[src/rtl/lambda_lexer.sv]
// lambda_lexer: tokenizer for lambda-calculus source text.
// Takes 9-bit chars (9'h1ff = EOF, otherwise bits[7:0] ASCII), drops
// whitespace and hands one registered token per valid/ready handshake to the
// parser. It also reports progress on a general::status_t port.
//
// Ports:
//   clk, rst             clock; asynchronous active-high reset
//   in_char/in_valid     char stream in; in_ready = lexer accepts this cycle
//   tok_valid/tok_ready  token handshake out
//   tok_type             0 LAMBDA, 1 DOT, 2 LPAREN, 3 RPAREN, 4 IDENT, 5 EOF, 6 ERR
//   tok_text/tok_len     IDENT chars (first char in [7:0], unused bytes 0), length
//   tok_pos              index of the token's first char (ERR: offending char)
//   status               ok / busy / eof / err
//
// Build option: define LEX_COMMENT_EN to enable '#'-to-end-of-line comments.
// When it is undefined, '#' is an illegal char.

package general;
  typedef enum logic [2:0] {
    status_ok   = 3'd0,
    status_busy = 3'd1,
    status_eof  = 3'd2,
    status_err  = 3'd3
  } status_t;
endpackage

module lambda_lexer #(
  parameter int MAX_IDENT = 8,
  parameter int POS_W     = 16
) (
  input  logic                           clk,
  input  logic                           rst,
  input  logic [8:0]                     in_char,
  input  logic                           in_valid,
  output logic                           in_ready,
  output logic                           tok_valid,
  input  logic                           tok_ready,
  output logic [2:0]                     tok_type,
  output logic [8*MAX_IDENT-1:0]         tok_text,
  output logic [$clog2(MAX_IDENT+1)-1:0] tok_len,
  output logic [POS_W-1:0]               tok_pos,
  output general::status_t               status
);

  localparam int LW = $clog2(MAX_IDENT+1);

  localparam logic [2:0] S_SCAN    = 3'd0;
  localparam logic [2:0] S_IDENT   = 3'd1;
  localparam logic [2:0] S_HELD    = 3'd2;
  localparam logic [2:0] S_DONE    = 3'd3;
  localparam logic [2:0] S_ERROR   = 3'd4;
  localparam logic [2:0] S_COMMENT = 3'd5;

  localparam logic [2:0] T_LAMBDA = 3'd0;
  localparam logic [2:0] T_DOT    = 3'd1;
  localparam logic [2:0] T_LPAREN = 3'd2;
  localparam logic [2:0] T_RPAREN = 3'd3;
  localparam logic [2:0] T_IDENT  = 3'd4;
  localparam logic [2:0] T_EOF    = 3'd5;
  localparam logic [2:0] T_ERR    = 3'd6;

  localparam logic [8:0] EOF_CHAR = 9'h1ff;

  function automatic logic is_lower(input logic [8:0] c);
    return !c[8] && (c[7:0] >= 8'h61) && (c[7:0] <= 8'h7a);
  endfunction

  function automatic logic is_identc(input logic [8:0] c);
    return is_lower(c) || c == 9'h05f ||
           (!c[8] && (c[7:0] >= 8'h30) && (c[7:0] <= 8'h39));
  endfunction

  logic [2:0]             state, state_n;
  logic [POS_W-1:0]       pos_cnt, pos_n;
  logic [8*MAX_IDENT-1:0] ident_buf, ident_buf_n;
  logic [LW-1:0]          ident_len, ident_len_n;
  logic [POS_W-1:0]       ident_pos, ident_pos_n;
  logic [8:0]             held_char, held_char_n;
  logic [POS_W-1:0]       held_pos, held_pos_n;
  logic                   tok_valid_n;
  logic [2:0]             tok_type_n;
  logic [8*MAX_IDENT-1:0] tok_text_n;
  logic [LW-1:0]          tok_len_n;
  logic [POS_W-1:0]       tok_pos_n;

  logic                   can_emit, accept;
  logic                   scan_go;
  logic [8:0]             scan_char;
  logic [POS_W-1:0]       scan_pos;
  logic                   emit;
  logic [2:0]             emit_type;
  logic [8*MAX_IDENT-1:0] emit_text;
  logic [LW-1:0]          emit_len;
  logic [POS_W-1:0]       emit_pos;

  // The output register is free when empty or being retired this cycle.
  assign can_emit = !tok_valid || tok_ready;
  assign in_ready = (state == S_SCAN || state == S_IDENT || state == S_COMMENT) && can_emit;
  assign accept   = in_valid && in_ready;

  always_comb begin
    state_n     = state;
    pos_n       = pos_cnt;
    ident_buf_n = ident_buf;
    ident_len_n = ident_len;
    ident_pos_n = ident_pos;
    held_char_n = held_char;
    held_pos_n  = held_pos;
    tok_valid_n = tok_valid && !tok_ready;
    tok_type_n  = tok_type;
    tok_text_n  = tok_text;
    tok_len_n   = tok_len;
    tok_pos_n   = tok_pos;
    scan_go     = 1'b0;
    scan_char   = '0;
    scan_pos    = '0;
    emit        = 1'b0;
    emit_type   = T_ERR;
    emit_text   = '0;
    emit_len    = '0;
    emit_pos    = '0;

    if (accept) pos_n = pos_cnt + 1'b1;

    // SCAN and HELD share one char classifier; HELD feeds it the stored
    // delimiter and its stored position instead of the input port.
    case (state)
      S_SCAN: if (accept) begin
        scan_go   = 1'b1;
        scan_char = in_char;
        scan_pos  = pos_cnt;
      end
      S_HELD: if (can_emit) begin
        scan_go   = 1'b1;
        scan_char = held_char;
        scan_pos  = held_pos;
      end
      S_IDENT: if (accept) begin
        if (is_identc(in_char)) begin
          if (ident_len == LW'(MAX_IDENT)) begin
            emit     = 1'b1;
            emit_pos = pos_cnt;
            state_n  = S_ERROR;
          end else begin
            ident_buf_n[ident_len*8 +: 8] = in_char[7:0];
            ident_len_n = ident_len + 1'b1;
          end
        end else begin
          emit        = 1'b1;
          emit_type   = T_IDENT;
          emit_text   = ident_buf;
          emit_len    = ident_len;
          emit_pos    = ident_pos;
          held_char_n = in_char;
          held_pos_n  = pos_cnt;
          state_n     = S_HELD;
        end
      end
`ifdef LEX_COMMENT_EN
      S_COMMENT: if (accept) begin
        if (in_char == EOF_CHAR) begin
          emit      = 1'b1;
          emit_type = T_EOF;
          emit_pos  = pos_cnt;
          state_n   = S_DONE;
        end else if (in_char == 9'h00a) begin
          state_n = S_SCAN;
        end
      end
`endif
      default: ;
    endcase

    if (scan_go) begin
      state_n  = S_SCAN;
      emit_pos = scan_pos;
      case (scan_char)
        9'h020, 9'h009, 9'h00a, 9'h00d: ;
        9'h05c: begin emit = 1'b1; emit_type = T_LAMBDA; end
        9'h02e: begin emit = 1'b1; emit_type = T_DOT;    end
        9'h028: begin emit = 1'b1; emit_type = T_LPAREN; end
        9'h029: begin emit = 1'b1; emit_type = T_RPAREN; end
        EOF_CHAR: begin
          emit      = 1'b1;
          emit_type = T_EOF;
          state_n   = S_DONE;
        end
`ifdef LEX_COMMENT_EN
        9'h023: state_n = S_COMMENT;
`endif
        default: begin
          if (is_lower(scan_char)) begin
            ident_buf_n        = '0;
            ident_buf_n[7:0]   = scan_char[7:0];
            ident_len_n        = LW'(1);
            ident_pos_n        = scan_pos;
            state_n            = S_IDENT;
          end else begin
            emit    = 1'b1;
            state_n = S_ERROR;
          end
        end
      endcase
    end

    if (emit) begin
      tok_valid_n = 1'b1;
      tok_type_n  = emit_type;
      tok_text_n  = emit_text;
      tok_len_n   = emit_len;
      tok_pos_n   = emit_pos;
    end
  end

  always_ff @(posedge clk or posedge rst) begin
    if (rst) begin
      state     <= S_SCAN;
      pos_cnt   <= '0;
      ident_buf <= '0;
      ident_len <= '0;
      ident_pos <= '0;
      held_char <= '0;
      held_pos  <= '0;
      tok_valid <= 1'b0;
      tok_type  <= '0;
      tok_text  <= '0;
      tok_len   <= '0;
      tok_pos   <= '0;
    end else begin
      state     <= state_n;
      pos_cnt   <= pos_n;
      ident_buf <= ident_buf_n;
      ident_len <= ident_len_n;
      ident_pos <= ident_pos_n;
      held_char <= held_char_n;
      held_pos  <= held_pos_n;
      tok_valid <= tok_valid_n;
      tok_type  <= tok_type_n;
      tok_text  <= tok_text_n;
      tok_len   <= tok_len_n;
      tok_pos   <= tok_pos_n;
    end
  end

  always_comb begin
    if (tok_valid || state == S_IDENT || state == S_HELD) status = general::status_busy;
    else if (state == S_DONE)                              status = general::status_eof;
    else if (state == S_ERROR)                             status = general::status_err;
    else                                                   status = general::status_ok;
  end

endmodule
[config.mk]
export PLATFORM = ihp-sg13g2
export DESIGN_NAME = lambda_lexer
export DESIGN_NICKNAME = d
export VERILOG_FILES = /design/src/rtl/lambda_lexer.sv
export SDC_FILE = /design/constraint.sdc
export NUM_CORES = 1
export LEC_CHECK = 0
export ABC_AREA = 0
export BUFFER_PORTS_ARGS = -buffer_cell sg13g2_buf_4
export CAP_MARGIN = 20
export CORE_ASPECT_RATIO = 0.6
export CORE_MARGIN = 25
export CORE_UTILIZATION = 60
export CTS_BUF_LIST = sg13g2_buf_2
export DETAILED_ROUTE_END_ITERATION = 7
export PLACE_DENSITY = 0.83
export REMOVE_ABC_BUFFERS = 1
export SLEW_MARGIN = 25
export SYNTH_ARGS = -nofsm -noshare
export SYNTH_HDL_FRONTEND = slang
export SYNTH_SLANG_ARGS = --single-unit
[constraint.sdc]
create_clock -name clk -period 5.1 [get_ports clk]
set_input_delay 0.51 -clock clk [delete_from_list [all_inputs] [get_ports clk]]
set_output_delay 0.51 -clock clk [all_outputs]
set_load 0.02 [all_outputs]
=== Yosys cells after proc, flatten, opt, wreduce, memory -nomap -nowiden ===
Cells that the tools add are included.

* Register bits after elaboration: 216
* Bits in latches: 0
* Bits in writable memories: 0
* ROM bits: 0
* Bits of input ports: 13
* Output and inout bits: 92
* Word-level logic and storage cells: 130
* Memories kept: 0

* $add $sub $neg: 3
* $mul: 0
* Divide/modulo/power cells: 0
* Order comparisons: 6
* Equality and inequality tests: 17
* Shift operators: 2
* Muxes and demuxes: 58
* Bitwise operators: 2
* Reductions and logical operators: 30

{| class="wikitable"
|+ Operator list
! operator !! number
|-
| $mux W64 || 10
|-
| $mux W16 || 7
|-
| $bwmux W64 || 1
|-
| $shift A8 B34 Y64 const A || 1
|-
| $shiftx A8 B34 Y64 || 1
|-
| $mux W4 || 10
|-
| $eq A9 B6 Y1 const B || 4
|-
| $neg A7 Y34 || 1
|-
| $pmux W16 S2 || 1
|-
| $eq A9 B4 Y1 const B || 3
|-
| $mux W3 || 7
|-
| $eq A9 B7 Y1 const B || 2
|-
| $mux W9 || 2
|-
| $pmux W9 S2 || 1
|-
| $add A16 B1 Y16 const B || 1
|-
| $ge A8 B7 Y1 const B || 2
|-
| $le A8 B7 Y1 const B || 2
|-
| $pmux W3 S5 || 1
|-
| $mux W2 || 6
|-
| $eq A9 B9 Y1 const B || 1
|-
| $logic_and A1 B1 Y1 || 9
|-
| $mux W1 || 9
|-
| $reduce_and A3 Y1 || 3
|-
| $reduce_or A9 Y1 || 1
|-
| other kinds (18) || 32
|}

=== Logic depth before layout (Yosys ltp) ===
Gate-level depths: netlist of the first run.

* Word-level depth: 14
* Mapped depth: 12
* Mapped depth without buffers: 7

=== Worst setup path before layout of the first run ===
Ideal clock, no wire load.

* Path type: input -> register
* Start: in in_char[2]
* End: reg tok_text[14]
* Arrival: 1.731 ns
* Setup slack: 3.252 ns
* Stages: 11
* Buffers on the path: 4
* Cell sequence: buf_8 or2_1 a21o_1 a221oi_1 nor2_1 o21ai_1 or3_1 buf_8 buf_8 buf_8 a21o_1

* Word-level cells in the longest chain between the ends: 11
* Elaborated cells between the ends (all ways): 37

{| class="wikitable"
|+ RTL lines
! element !! line !! RTL
|-
| from (decl) || 33 || <nowiki>input logic [8:0] in_char,</nowiki>
|-
| $ge A8 B7 Y1 || 65 || <nowiki>return !c[8] && (c[7:0] >= 8'h61) && (c[7:0] <= 8'h7a);</nowiki>
|-
| $logic_and A1 B1 Y1 (2 in a row) || 65 ||
|-
| $logic_or A1 B1 Y1 (2 in a row) || 69 || <nowiki>return is_lower(c) || c == 9'h05f ||</nowiki>
|-
| $mux W1 || 139 || <nowiki>if (is_identc(in_char)) begin</nowiki>
|-
| $mux W1 || 138 || <nowiki>S_IDENT: if (accept) begin</nowiki>
|-
| $mux W1 || 127 || <nowiki>case (state)</nowiki>
|-
| $mux W1 || 192 || <nowiki>if (is_lower(scan_char)) begin</nowiki>
|-
| $pmux W1 S2 || 177 || <nowiki>case (scan_char)</nowiki>
|-
| $mux W1 || 174 || <nowiki>if (scan_go) begin</nowiki>
|-
| to (signal assigned) || 239 || <nowiki>tok_text <= tok_text_n;</nowiki>
|-
| to (decl) || 39 || <nowiki>output logic [8*MAX_IDENT-1:0] tok_text,</nowiki>
|}

Parallel ways exist; a longest one is shown, timed or not.
A chain may end at the register's enable or synchronous reset.

=== Final worst setup path of the first run ===
* Start: reg state[1]
* End: reg tok_text[55]

* Word-level cells in the longest chain between the ends: 13
* Elaborated cells between the ends (all ways): 35

{| class="wikitable"
|+ RTL lines
! element !! line !! RTL
|-
| from (decl) || 73 || <nowiki>logic [2:0] state, state_n;</nowiki>
|-
| from (signal assigned) || 230 || <nowiki>state <= state_n;</nowiki>
|-
| $eq A3 B1 Y1 or $logic_not A3 Y1 (tied branches) || 98, 127 ||
|-
| $logic_or A1 B1 Y1 (2 in a row) || 98 || <nowiki>assign in_ready = (state == S_SCAN || state == S_IDENT || state == S_COMMENT) && can_emit;</nowiki>
|-
| $logic_and A1 B1 Y1 || 98 ||
|-
| $logic_and A1 B1 Y1 || 99 || <nowiki>assign accept = in_valid && in_ready;</nowiki>
|-
| $mux W9 || 128 || <nowiki>S_SCAN: if (accept) begin</nowiki>
|-
| $pmux W9 S2 || 127 ||
|-
| $ge A8 B7 Y1 or $logic_not A1 Y1 (tied branches) || 65 ||
|-
| $logic_and A1 B1 Y1 (2 in a row) || 65 ||
|-
| $mux W1 || 192 ||
|-
| $pmux W1 S2 || 177 ||
|-
| $mux W1 || 174 ||
|}

Parallel ways exist; a longest one is shown, timed or not.

==> metrics, run 1 <==
die area=51,000 sq um; clock slew seen by the registers of the worst setup and hold paths=60 ps; RSZ-0062 raised after global routing=no; Synth Register Bits=216; CP Launch Type=flip-flop; total negative setup slack=0 ps; DR WL Metal3=16,820 microns; worst slew pin tran=574.6 ps; Metal4 Wirelength=780 microns; # hold bufs at CTS=0; initial antenna violation count=0; Worst Hold Class=input port to flip-flop; Starting DRT DRC Count=394; Post-Layout Cell Count=1,170; max_cap viols=0; Max-slew headroom=0.7708; critical path's top delay family=buffers and inverters; number of well taps=0; Post-CTS Resized=0; via count=7,547; max-fanout violation count=0; first-pass GRT wire length=53,680 microns; syn avg cell area=18.64 sq um; Worst Path Arrival=3100 ps; Cell Rows=35; H-tree levels=3; CP endpoint kind=flip-flop; final core utilization=0.6805; Port Buf Inserts=103; worst hold start=in_char[0]; outcome=finished clean; GRT Residual Overflow=0; IO Pins=105; Final min period=2789 ps; Chip Width=275.4 microns; CTS tree=done; postcts setup bufs=0; vias in the first global route=8,147; slowest library cell on the worst path=a22oi_1; HPWL Detailed=25,770 microns; final setup fails=0; Starting Density=0.6152; Worst Path Buf+Inv=6; Worst EP required=5410 ps; worst-case clock skew=24.93 ps; die span in y=185.2 microns; Root Driver=buf_2; worst hold path stage count=3; DRT Pass-1 Iters=4; Syn-to-layout area delta=10.62%; DRT Wirelength=33,580 microns; Pins Over Slew Limit=0; worst reg2reg startpoint=state[1]$_DFFE_PP0P_; synth top area cells=dfrbpq_1, nand2_1, a21o_1; GR Util All Layers=0.08710; final total power=2933 uW; DRC=0; worst-path fanout max=8; DR WL/cell=28.70 microns; worst r2r path cells=13; fraction of layout cells with a size suffix above 1=0.1487; Core Area=29,720 sq um; antenna-violating nets left=0; Sinks on Clock Net=216; Placer Congestion=0.5221; CP dominant cell by count=buf_1; register area share after synthesis=0.5788; Max clock buf depth=3; ANT cells=0; share of the synthesized area in the top cell type=0.5788; Crit Reg-Reg Endpoint=tok_text[55]$_DFFE_PP0P_; Worst VDD drop=2.283 mV; area leader, netlist=dfrbpq_1; Peak Freq=358.6 MHz; pwr dens=145.0 nW/um^2; critical path class=flip-flop to flip-flop; setup slack, reg-to-reg=2310 ps; CP Cell Sequence=nor2b_1 -> buf_1 -> a22oi_1 -> o21ai_1 -> and3_1 -> nor4_2 -> or3_1 -> buf_1 -> buf_1 -> buf_1 -> buf_1 -> buf_1 -> a21o_1; synth warn=1; count of cell types in the netlist=33; Top FF cell, synth=dfrbpq_1; Post-Syn Instances=981; Leak=0.7228 uW; period utilization=0.5468; Metal2 WL=15,940 microns; count of final hold-check violations=0; Hold Path End=ident_buf[32]$_DFF_PP0_; insertion delay to the later sink of the worst-skew pair=430 ps; dpl cells=1,101; total CTS buffers=54; nets=1,170; largest net degree at the start of global routing=9; routed vias/inst=6.450; CP max stage delay=280 ps; hold_ws=275.9 ps; Cell Area, Synth=18,280 sq um
==> how the worst max path moves through the flow <==
stage                          from                  endpoint  depth (start not counted)
2_1_floorplan              in_valid    tok_pos[0]$_DFFE_PP0P_                          6
3_3_place_gp               in_valid  tok_text[58]$_DFFE_PP0P_                         14
3_5_place_dp               in_valid  tok_text[62]$_DFFE_PP0P_                         14
4_1_cts        state[1]$_DFFE_PP0P_  tok_text[55]$_DFFE_PP0P_                         13
5_1_grt         tok_valid$_DFF_PP0_  tok_text[55]$_DFFE_PP0P_                         13
6_report       state[1]$_DFFE_PP0P_  tok_text[55]$_DFFE_PP0P_                         13
==> placed cells by master (no fill, tap or decap), types with 9 or more instances in the layout <==
master | synthesis | routed
dfrbpq_1 | 216 | 216
nand2_1 | 143 | 143
buf_4 | 10 | 103
buf_1 | 50 | 102
and2_1 | 76 | 76
a21o_1 | 72 | 72
a21oi_1 | 71 | 71
buf_2 | 15 | 57
inv_1 | 40 | 50
o21ai_1 | 47 | 47
mux2_1 | 47 | 47
a22oi_1 | 29 | 29
nor2_1 | 28 | 28
xnor2_1 | 19 | 19
nand3_1 | 18 | 18
and3_1 | 11 | 11
nor3_1 | 10 | 10
nand4_1 | 9 | 9
==> registers in the layout, indices dropped and copies added (netlist names) <==
signal,cells
tok_valid,1
tok_pos,16
pos_cnt,16
held_char,9
state,3
held_pos,16
ident_len,4
tok_type,3
ident_pos,16
tok_len,4
ident_buf,64
tok_text,64
==> worst register-to-register path, stage by stage, from the launching register on <==
cell      delay, ps
dfrbpq_1        270
nor2b_1         180
buf_1           180
a22oi_1         280
o21ai_1         130
and3_1          120
nor4_2          270
or3_1           230
buf_1           190
buf_1           190
buf_1           160
buf_1           170
buf_1           180
a21o_1          140
==> synth_stat cells (4+ instances only) <==
cell / n
a21o_1: 72
a21oi_1: 71
a22oi_1: 29
and2_1: 76
and3_1: 11
buf_1: 50
buf_2: 15
buf_4: 10
buf_8: 10
dfrbpq_1: 216
inv_1: 40
mux2_1: 47
nand2_1: 143
nand2b_1: 7
nand3_1: 18
nand4_1: 9
nor2_1: 28
nor2b_1: 6
nor3_1: 10
nor3_2: 4
nor4_1: 6
nor4_2: 5
o21ai_1: 47
or2_1: 7
or3_1: 8
or4_1: 8
xnor2_1: 19
==> routing by layer <==
| layer | share of wire | vias to the layer above | track usage |
|---|---|---|---|
| Metal1 | - | 3849 | - |
| Metal2 | 0.47 | 3528 | 0.1967 |
| Metal3 | 0.50 | 167 | 0.1559 |
| Metal4 | 0.023 | 3 | 0 |
| Metal5 | 0.0012 | - | 0 |
==> where the power goes <==
group	internal, uW	switching (uW)
clock	227	385
sequential	2260	1.12
combinational	16.0	39.5
total	2510	426
==> through the flow <==
step / area [sq um] / setup slack, ps
4_1_cts: 20230 / 2364
3_5_place_dp: 19640 / 2079
2_1_floorplan: 17400 / 162.4
6_report: 20230 / 2311
5_1_grt: 20230 / 2026
3_3_place_gp: 19640 / 2214
==> cell type report <==
| type | instances | area, sq um |
|---|---|---|
| multi-input cells | 639 | 6597 |
| repair buffers | 205 | 2235 |
| fillers | 1326 | 9495 |
| clock inverters | 12 | 68.95 |
| tie cells | 1 | 7.258 |
| inverters | 40 | 217.7 |
| flip-flops and latches | 216 | 10580 |
| clock buffers | 57 | 517.1 |
==> cell families (layout without fill, tap and decap cells) <==
logic type	count (synthesis)	after routing	synth area share
AOI/OAI and AO/OA	222	222	0.1282
xor gates and xnor gates	20	20	0.01588
buffers and inverters	125	314	0.06004
DFF	216	216	0.5788
muxes	47	47	0.04664
other	1	1	0.0003970
and+or+nand+nor	350	350	0.1701
(Power assumes the default switching activity.)
==> run 2: changes to the inputs <==
--- a/config.mk
+++ b/config.mk
@@ -5,15 +5,15 @@
 export SDC_FILE = /design/constraint.sdc
 export NUM_CORES = 1
 export LEC_CHECK = 0
-export ABC_AREA = 0
+export ABC_AREA = 1
 export BUFFER_PORTS_ARGS = -buffer_cell sg13g2_buf_4
 export CAP_MARGIN = 20
 export CORE_ASPECT_RATIO = 0.6
 export CORE_MARGIN = 25
-export CORE_UTILIZATION = 60
+export CORE_UTILIZATION = 54
 export CTS_BUF_LIST = sg13g2_buf_2
 export DETAILED_ROUTE_END_ITERATION = 7
-export PLACE_DENSITY = 0.83
+export PLACE_DENSITY = 0.79
 export REMOVE_ABC_BUFFERS = 1
 export SLEW_MARGIN = 25
 export SYNTH_ARGS = -nofsm -noshare
==> constraint.sdc (replaced) <==
create_clock -name clk -period 2.48 [get_ports clk]
set_input_delay 0.248 -clock clk [delete_from_list [all_inputs] [get_ports clk]]
set_output_delay 0.248 -clock clk [all_outputs]
set_load 0.02 [all_outputs]
==> metrics, run 2 <==
synth top area cells=dfrbpq_1, nand2_1, o21ai_1; most common cell in the netlist=nand2_1; sequential power share=0.770; Post-CTS Resized=0; sw frac=0.1473; setup slack, reg-to-reg=320 ps; Chip Width=286.6 microns; largest net degree at the start of global routing=9; Max clock buf depth=3; RSZ-0062 raised after global routing=no; outcome=finished clean; nets=1,314; Worst Hold Class=input port to flip-flop; Peak Freq=463.6 MHz; Worst Path Arrival=2430 ps; Clock power frac=0.214; dpl cells=1,241; worst r2r path cells=13; DRC=0; Port Buf Inserts=103; top cells by count, synth=nand2_1, dfrbpq_1, o21ai_1, inv_1, nor2_1; Placer Congestion=0.5125; Metal4 Wirelength=661 microns; count of final hold-check violations=0; Metal2 WL=16,520 microns; Sinks on Clock Net=216; final setup fails=0; final total power=5979 uW; pwr dens=293.9 nW/um^2; register area share after synthesis=0.5834; CP Launch Type=flip-flop; CP endpoint kind=flip-flop; period utilization=0.8697; GR Util All Layers=0.08378; worst slew pin tran=481.2 ps; number of well taps=0; share of the synthesized area in the top cell type=0.5834; Post-Layout Cell Count=1,315; initial antenna violation count=0; synth warn=1; vias in the first global route=8,464; max layer used=Metal5; Core Area=33,030 sq um; Root Driver=buf_2; max_cap viols=0; area leader, netlist=dfrbpq_1; DR WL/cell=26.76 microns; Post-Syn Instances=1,080; slowest library cell on the worst path=dfrbpq_1; Layout fillers=1,695; DRT Wirelength=35,190 microns; clock slew seen by the registers of the worst setup and hold paths=60 ps; Starting Density=0.5492; Pins Over Slew Limit=0; worst hold start=in_char[6]; via count=7,993; insertion delay to the later sink of the worst-skew pair=440 ps; Max-slew headroom=0.8081; DR WL Metal3=17,990 microns; Starting DRT DRC Count=351; antenna-violating nets left=0; P_sw=880.8 uW; syn avg cell area=16.79 sq um; worst hold path stage count=3; H-tree levels=3; routed vias/inst=6.078; Hold Path End=ident_buf[6]$_DFF_PP0_; worst reg2reg startpoint=state[0]$_DFFE_PP0P_; critical path class=flip-flop to flip-flop; Worst VDD drop=6.606 mV; HPWL Detailed=27,310 microns; Cell Area, Synth=18,140 sq um; Leak=0.9031 uW; CP max stage delay=250 ps; DRT Pass-1 Iters=5; most frequent cells in the layout=nand2_1, dfrbpq_1, o21ai_1, inv_1, buf_4; Syn-to-layout area delta=12.16%; Gate power share=0.015; Worst EP required=2750 ps; CTS tree=done; Cell Rows=37; CP Cell Sequence=inv_1 -> a21oi_1 -> nand3_1 -> nor2_2 -> buf_1 -> a21oi_2 -> nand2_1 -> nor2_1 -> nand2_1 -> buf_8 -> buf_1 -> nand2_1 -> o21ai_1; worst-path fanout max=8; IO Pins=105; most common cell after layout, fill and taps aside=nand2_1; first-pass GRT wire length=55,270 microns; ANT cells=0; count of cell types in the netlist=33; hold_ws=48.85 ps; fraction of layout cells with a size suffix above 1=0.1688; Final min period=2157 ps; total CTS buffers=55; Synth Register Bits=216; worst-case clock skew=50.95 ps; die area=55,020 sq um; GRT Residual Overflow=0; top flop regs=ident_buf (64), tok_text (64); CP dominant cell by count=nand2_1; Top FF cell, synth=dfrbpq_1; die span in y=192.0 microns; Crit Reg-Reg Endpoint=ident_pos[15]$_DFFE_PP0P_; Int Power=5097 uW; max-fanout violation count=0
[run 2: cell types whose count changed after synthesis, moves of 9 or more]
cell     delta
a21o_1     -72
and2_1     -75
and3_1      -9
buf_1      -29
inv_1      +69
mux2_1     -41
nand2_1    +82
nand2_2    +13
nor2_1     +44
nor2b_1    +13
nor3_1     +23
o21ai_1   +107
[run 2: metrics by stage]
| stage | utilization | setup slack (ps) | setup TNS [ps] | instance area (sq um) |
|---|---|---|---|---|
| 6_report | 0.6160 | 323.0 | 0 | 20340 |
| 5_1_grt | 0.6160 | 122.4 | 0 | 20340 |
| 4_1_cts | 0.6150 | 346.8 | 0 | 20310 |
| 3_5_place_dp | 0.5965 | 354.1 | 0 | 19700 |
| 3_3_place_gp | 0.5965 | 300.6 | 0 | 19700 |
| 2_1_floorplan | - | -1633 | -523210 | 17260 |
[run 2: worst max-delay path, delay by kind of cell, from the launching register on]
family	cells	cell delay, ps
compound gates	3	340
buf+inv	4	590
flops	1	250
simple gates	6	850
[run 2: layout make-up]
class	count	area (sq um)	area share
clock buffer	57	517.1	0.02542
clock inverter	14	76.20	0.003746
inverter	121	698.5	0.03434
multi-input combinational	682	5969	0.2934
sequential	216	10580	0.5201
tie	1	7.258	0.0003567
timing repair buffer	224	2495	0.1226
[run 2: repair_timing]
item	4_1_cts	5_1_grt
hold buffers	1	2
setup buffers	0	0
endpoints found under the hold margin	1	2
[run 2: power groups by stage]
stage / Clock, uW / Combinational [uW] / Sequential (uW)
floorplan: 0 / 41.3 / 4730
global placement: 0 / 86.5 / 4690
detailed placement: 0 / 87.7 / 4690
CTS: 1280 / 89.3 / 4610
global route: 1430 / 100 / 4590
finish: 1280 / 91.4 / 4610
[run 2: worst max-delay path by stage]
stage / from / to / depth (start not counted)
final: state[0]$_DFFE_PP0P_ / ident_pos[15]$_DFFE_PP0P_ / 13
after global routing: state[0]$_DFFE_PP0P_ / tok_pos[9]$_DFFE_PP0P_ / 13
after CTS: state[0]$_DFFE_PP0P_ / tok_pos[9]$_DFFE_PP0P_ / 13
after detailed placement: tok_ready / ident_pos[15]$_DFFE_PP0P_ / 14
after global placement: tok_ready / ident_pos[15]$_DFFE_PP0P_ / 14
after floorplan: rst / held_char[0]$_DFFE_PP0P_ / 1
[run 2: cells by family after synthesis]
| family | Yosys count | synth area share |
|---|---|---|
| DFF | 216 | 0.5834 |
| xor gates and xnor gates | 15 | 0.01200 |
| other | 1 | 0.0004001 |
| buffers and inverters | 181 | 0.08713 |
| and+or+nand+nor | 415 | 0.1845 |
| muxes | 6 | 0.006002 |
| AOI/OAI and AO/OA | 246 | 0.1266 |
[run 2: metal layers]
layer,GRT usage,vias up
Metal5,0,-
Metal2,0.1785,3727
Metal4,0,2
Metal3,0.1579,153
Metal1,-,4111
==> run 3: changes to the inputs <==
--- a/config.mk
+++ b/config.mk
@@ -14,6 +14,7 @@
 export CTS_BUF_LIST = sg13g2_buf_2
 export DETAILED_ROUTE_END_ITERATION = 7
 export PLACE_DENSITY = 0.79
+export RECOVER_POWER = 100
 export REMOVE_ABC_BUFFERS = 1
 export SLEW_MARGIN = 25
 export SYNTH_ARGS = -nofsm -noshare
==> metrics, run 3 (synthesis results as in run 2) <==
clock slew seen by the registers of the worst setup and hold paths=60 ps; DR WL/cell=26.80 microns; DRT Wirelength=35,240 microns; GR Util All Layers=0.08378; final total power=5977 uW; RSZ-0062 raised after global routing=no; Core Area=33,030 sq um; Root Driver=buf_2; pwr dens=304.6 nW/um^2; fraction of layout cells with a size suffix above 1=0.08517; sequential power share=0.771; initial antenna violation count=0; routed vias/inst=6.049; global routing's busiest layer=Metal2; worst-path fanout max=8; CTS tree=done; Leak=0.9192 uW; Clock power frac=0.214; most frequent cells in the layout=nand2_1, dfrbpq_1, buf_1, o21ai_1, inv_1; antenna-violating nets left=0; nets=1,314; largest net degree at the start of global routing=9; most common cell after layout, fill and taps aside=nand2_1; count of final hold-check violations=0; Starting Density=0.5492; Metal3 GRT Util=0.1579; worst-case clock skew=57.88 ps; DRT Pass-1 Iters=4; grt Metal2 use=0.1785; period utilization=0.9070; Starting DRT DRC Count=401; CP Launch Type=flip-flop; sw frac=0.1471; placed inst area=19,700 sq um; insertion delay to the later sink of the worst-skew pair=450 ps; Placer Congestion=0.5125; critical path class=flip-flop to flip-flop; Pins Over Slew Limit=0; Worst Hold Class=input port to flip-flop; ANT cells=0; Chip Width=286.6 microns; via count=7,954; vias in the first global route=8,464; P_sw=879.2 uW; post-route design area=19,620 sq um; grt Metal4 use=0; Layout fillers=1,771; CP endpoint kind=flip-flop; Peak Freq=444.6 MHz; final core utilization=0.5940; area of the multi-input gates=5917 sq um; DRC=0; top flop regs=ident_buf (64), tok_text (64); HPWL Detailed=27,310 microns; Worst EP required=2740 ps; outcome=finished clean; IO Pins=105; Worst VDD drop=6.639 mV; Final min period=2249 ps; register area=10,580 sq um; Max-slew headroom=0.7756; total CTS buffers=55; worst slew pin tran=562.6 ps; H-tree levels=3; Syn-to-layout area delta=8.162%; final setup fails=0; GRT Residual Overflow=0; Worst Path Arrival=2510 ps; Int Power=5097 uW; Port Buf Inserts=103; Post-CTS Resized=0; Max clock buf depth=3; total negative setup slack=0 ps; first-pass GRT wire length=55,270 microns; Sinks on Clock Net=216; max_cap viols=0; hold_ws=52.05 ps; max-fanout violation count=0; die span in y=192.0 microns; Gate power share=0.015; number of well taps=0; die area=55,020 sq um; Cell Rows=37
## run 3: critical path, stage by stage (launching register included)
cell      delay (ps)
dfrbpq_1         220
inv_2             80
nand2_1           80
nor3_1           450
nand3_1          170
nand2b_1         180
nand3_1          120
nand2_1           70
nand2_2           60
nand2_1          100
buf_8            120
buf_1            180
nand2_1          160
o21ai_1          120
## run 3: area by class of cell
| type | instances | area share |
|---|---|---|
| clock buffer | 57 | 0.02636 |
| clock inverter | 14 | 0.003884 |
| inverter | 121 | 0.03551 |
| multi-input combinational | 682 | 0.3016 |
| sequential | 216 | 0.5394 |
| tie | 1 | 0.0003699 |
| timing repair buffer | 224 | 0.09294 |
## run 3: metal layers
layer / share of wire / routed length (microns) / up-vias
Metal2: 0.47 / 16540 / 3708
Metal5: 0.00065 / 23 / -
Metal1: - / - / 4113
Metal4: 0.020 / 701 / 2
Metal3: 0.51 / 17980 / 131
## run 3: path summary, 6_finish.rpt
check | start | end | slack (ps) | cells past startpoint
min in group asynchronous | rst | state[0]$_DFFE_PP0P_ | 360 | 2
min reg2reg | tok_pos[3]$_DFFE_PP0P_ | tok_pos[3]$_DFFE_PP0P_ | 290 | 2
min | in_char[3] | ident_buf[35]$_DFF_PP0_ | 50 | 3
max reg2reg | state[1]$_DFFE_PP0P_ | ident_pos[15]$_DFFE_PP0P_ | 230 | 13
max in group asynchronous | rst | tok_text[32]$_DFFE_PP0P_ | 1340 | 6
max | state[1]$_DFFE_PP0P_ | ident_pos[15]$_DFFE_PP0P_ | 230 | 13
## run 3: metrics by stage
step | setup slack (ps) | std cells
2_1_floorplan | -1633 | 1020
3_3_place_gp | 300.6 | 1241
3_5_place_dp | 354.1 | 1241
4_1_cts | 346.8 | 1313
5_1_grt | 63.53 | 1315
6_report | 230.6 | 1315
## run 3: what timing repair did
item,4_1_cts,5_1_grt
setup buffers,0,0
hold buffers,1,2
endpoints found under the setup margin,0,0
endpoints found under the hold margin,1,2
## run 3: power groups by stage
stage	Sequential (uW)	Clock, uW	Combinational [uW]
floorplan	4730	0	41.3
global placement	4690	0	86.5
detailed placement	4690	0	87.7
CTS	4610	1280	89.3
global route	4590	1430	99.5
finish	4610	1280	90.9
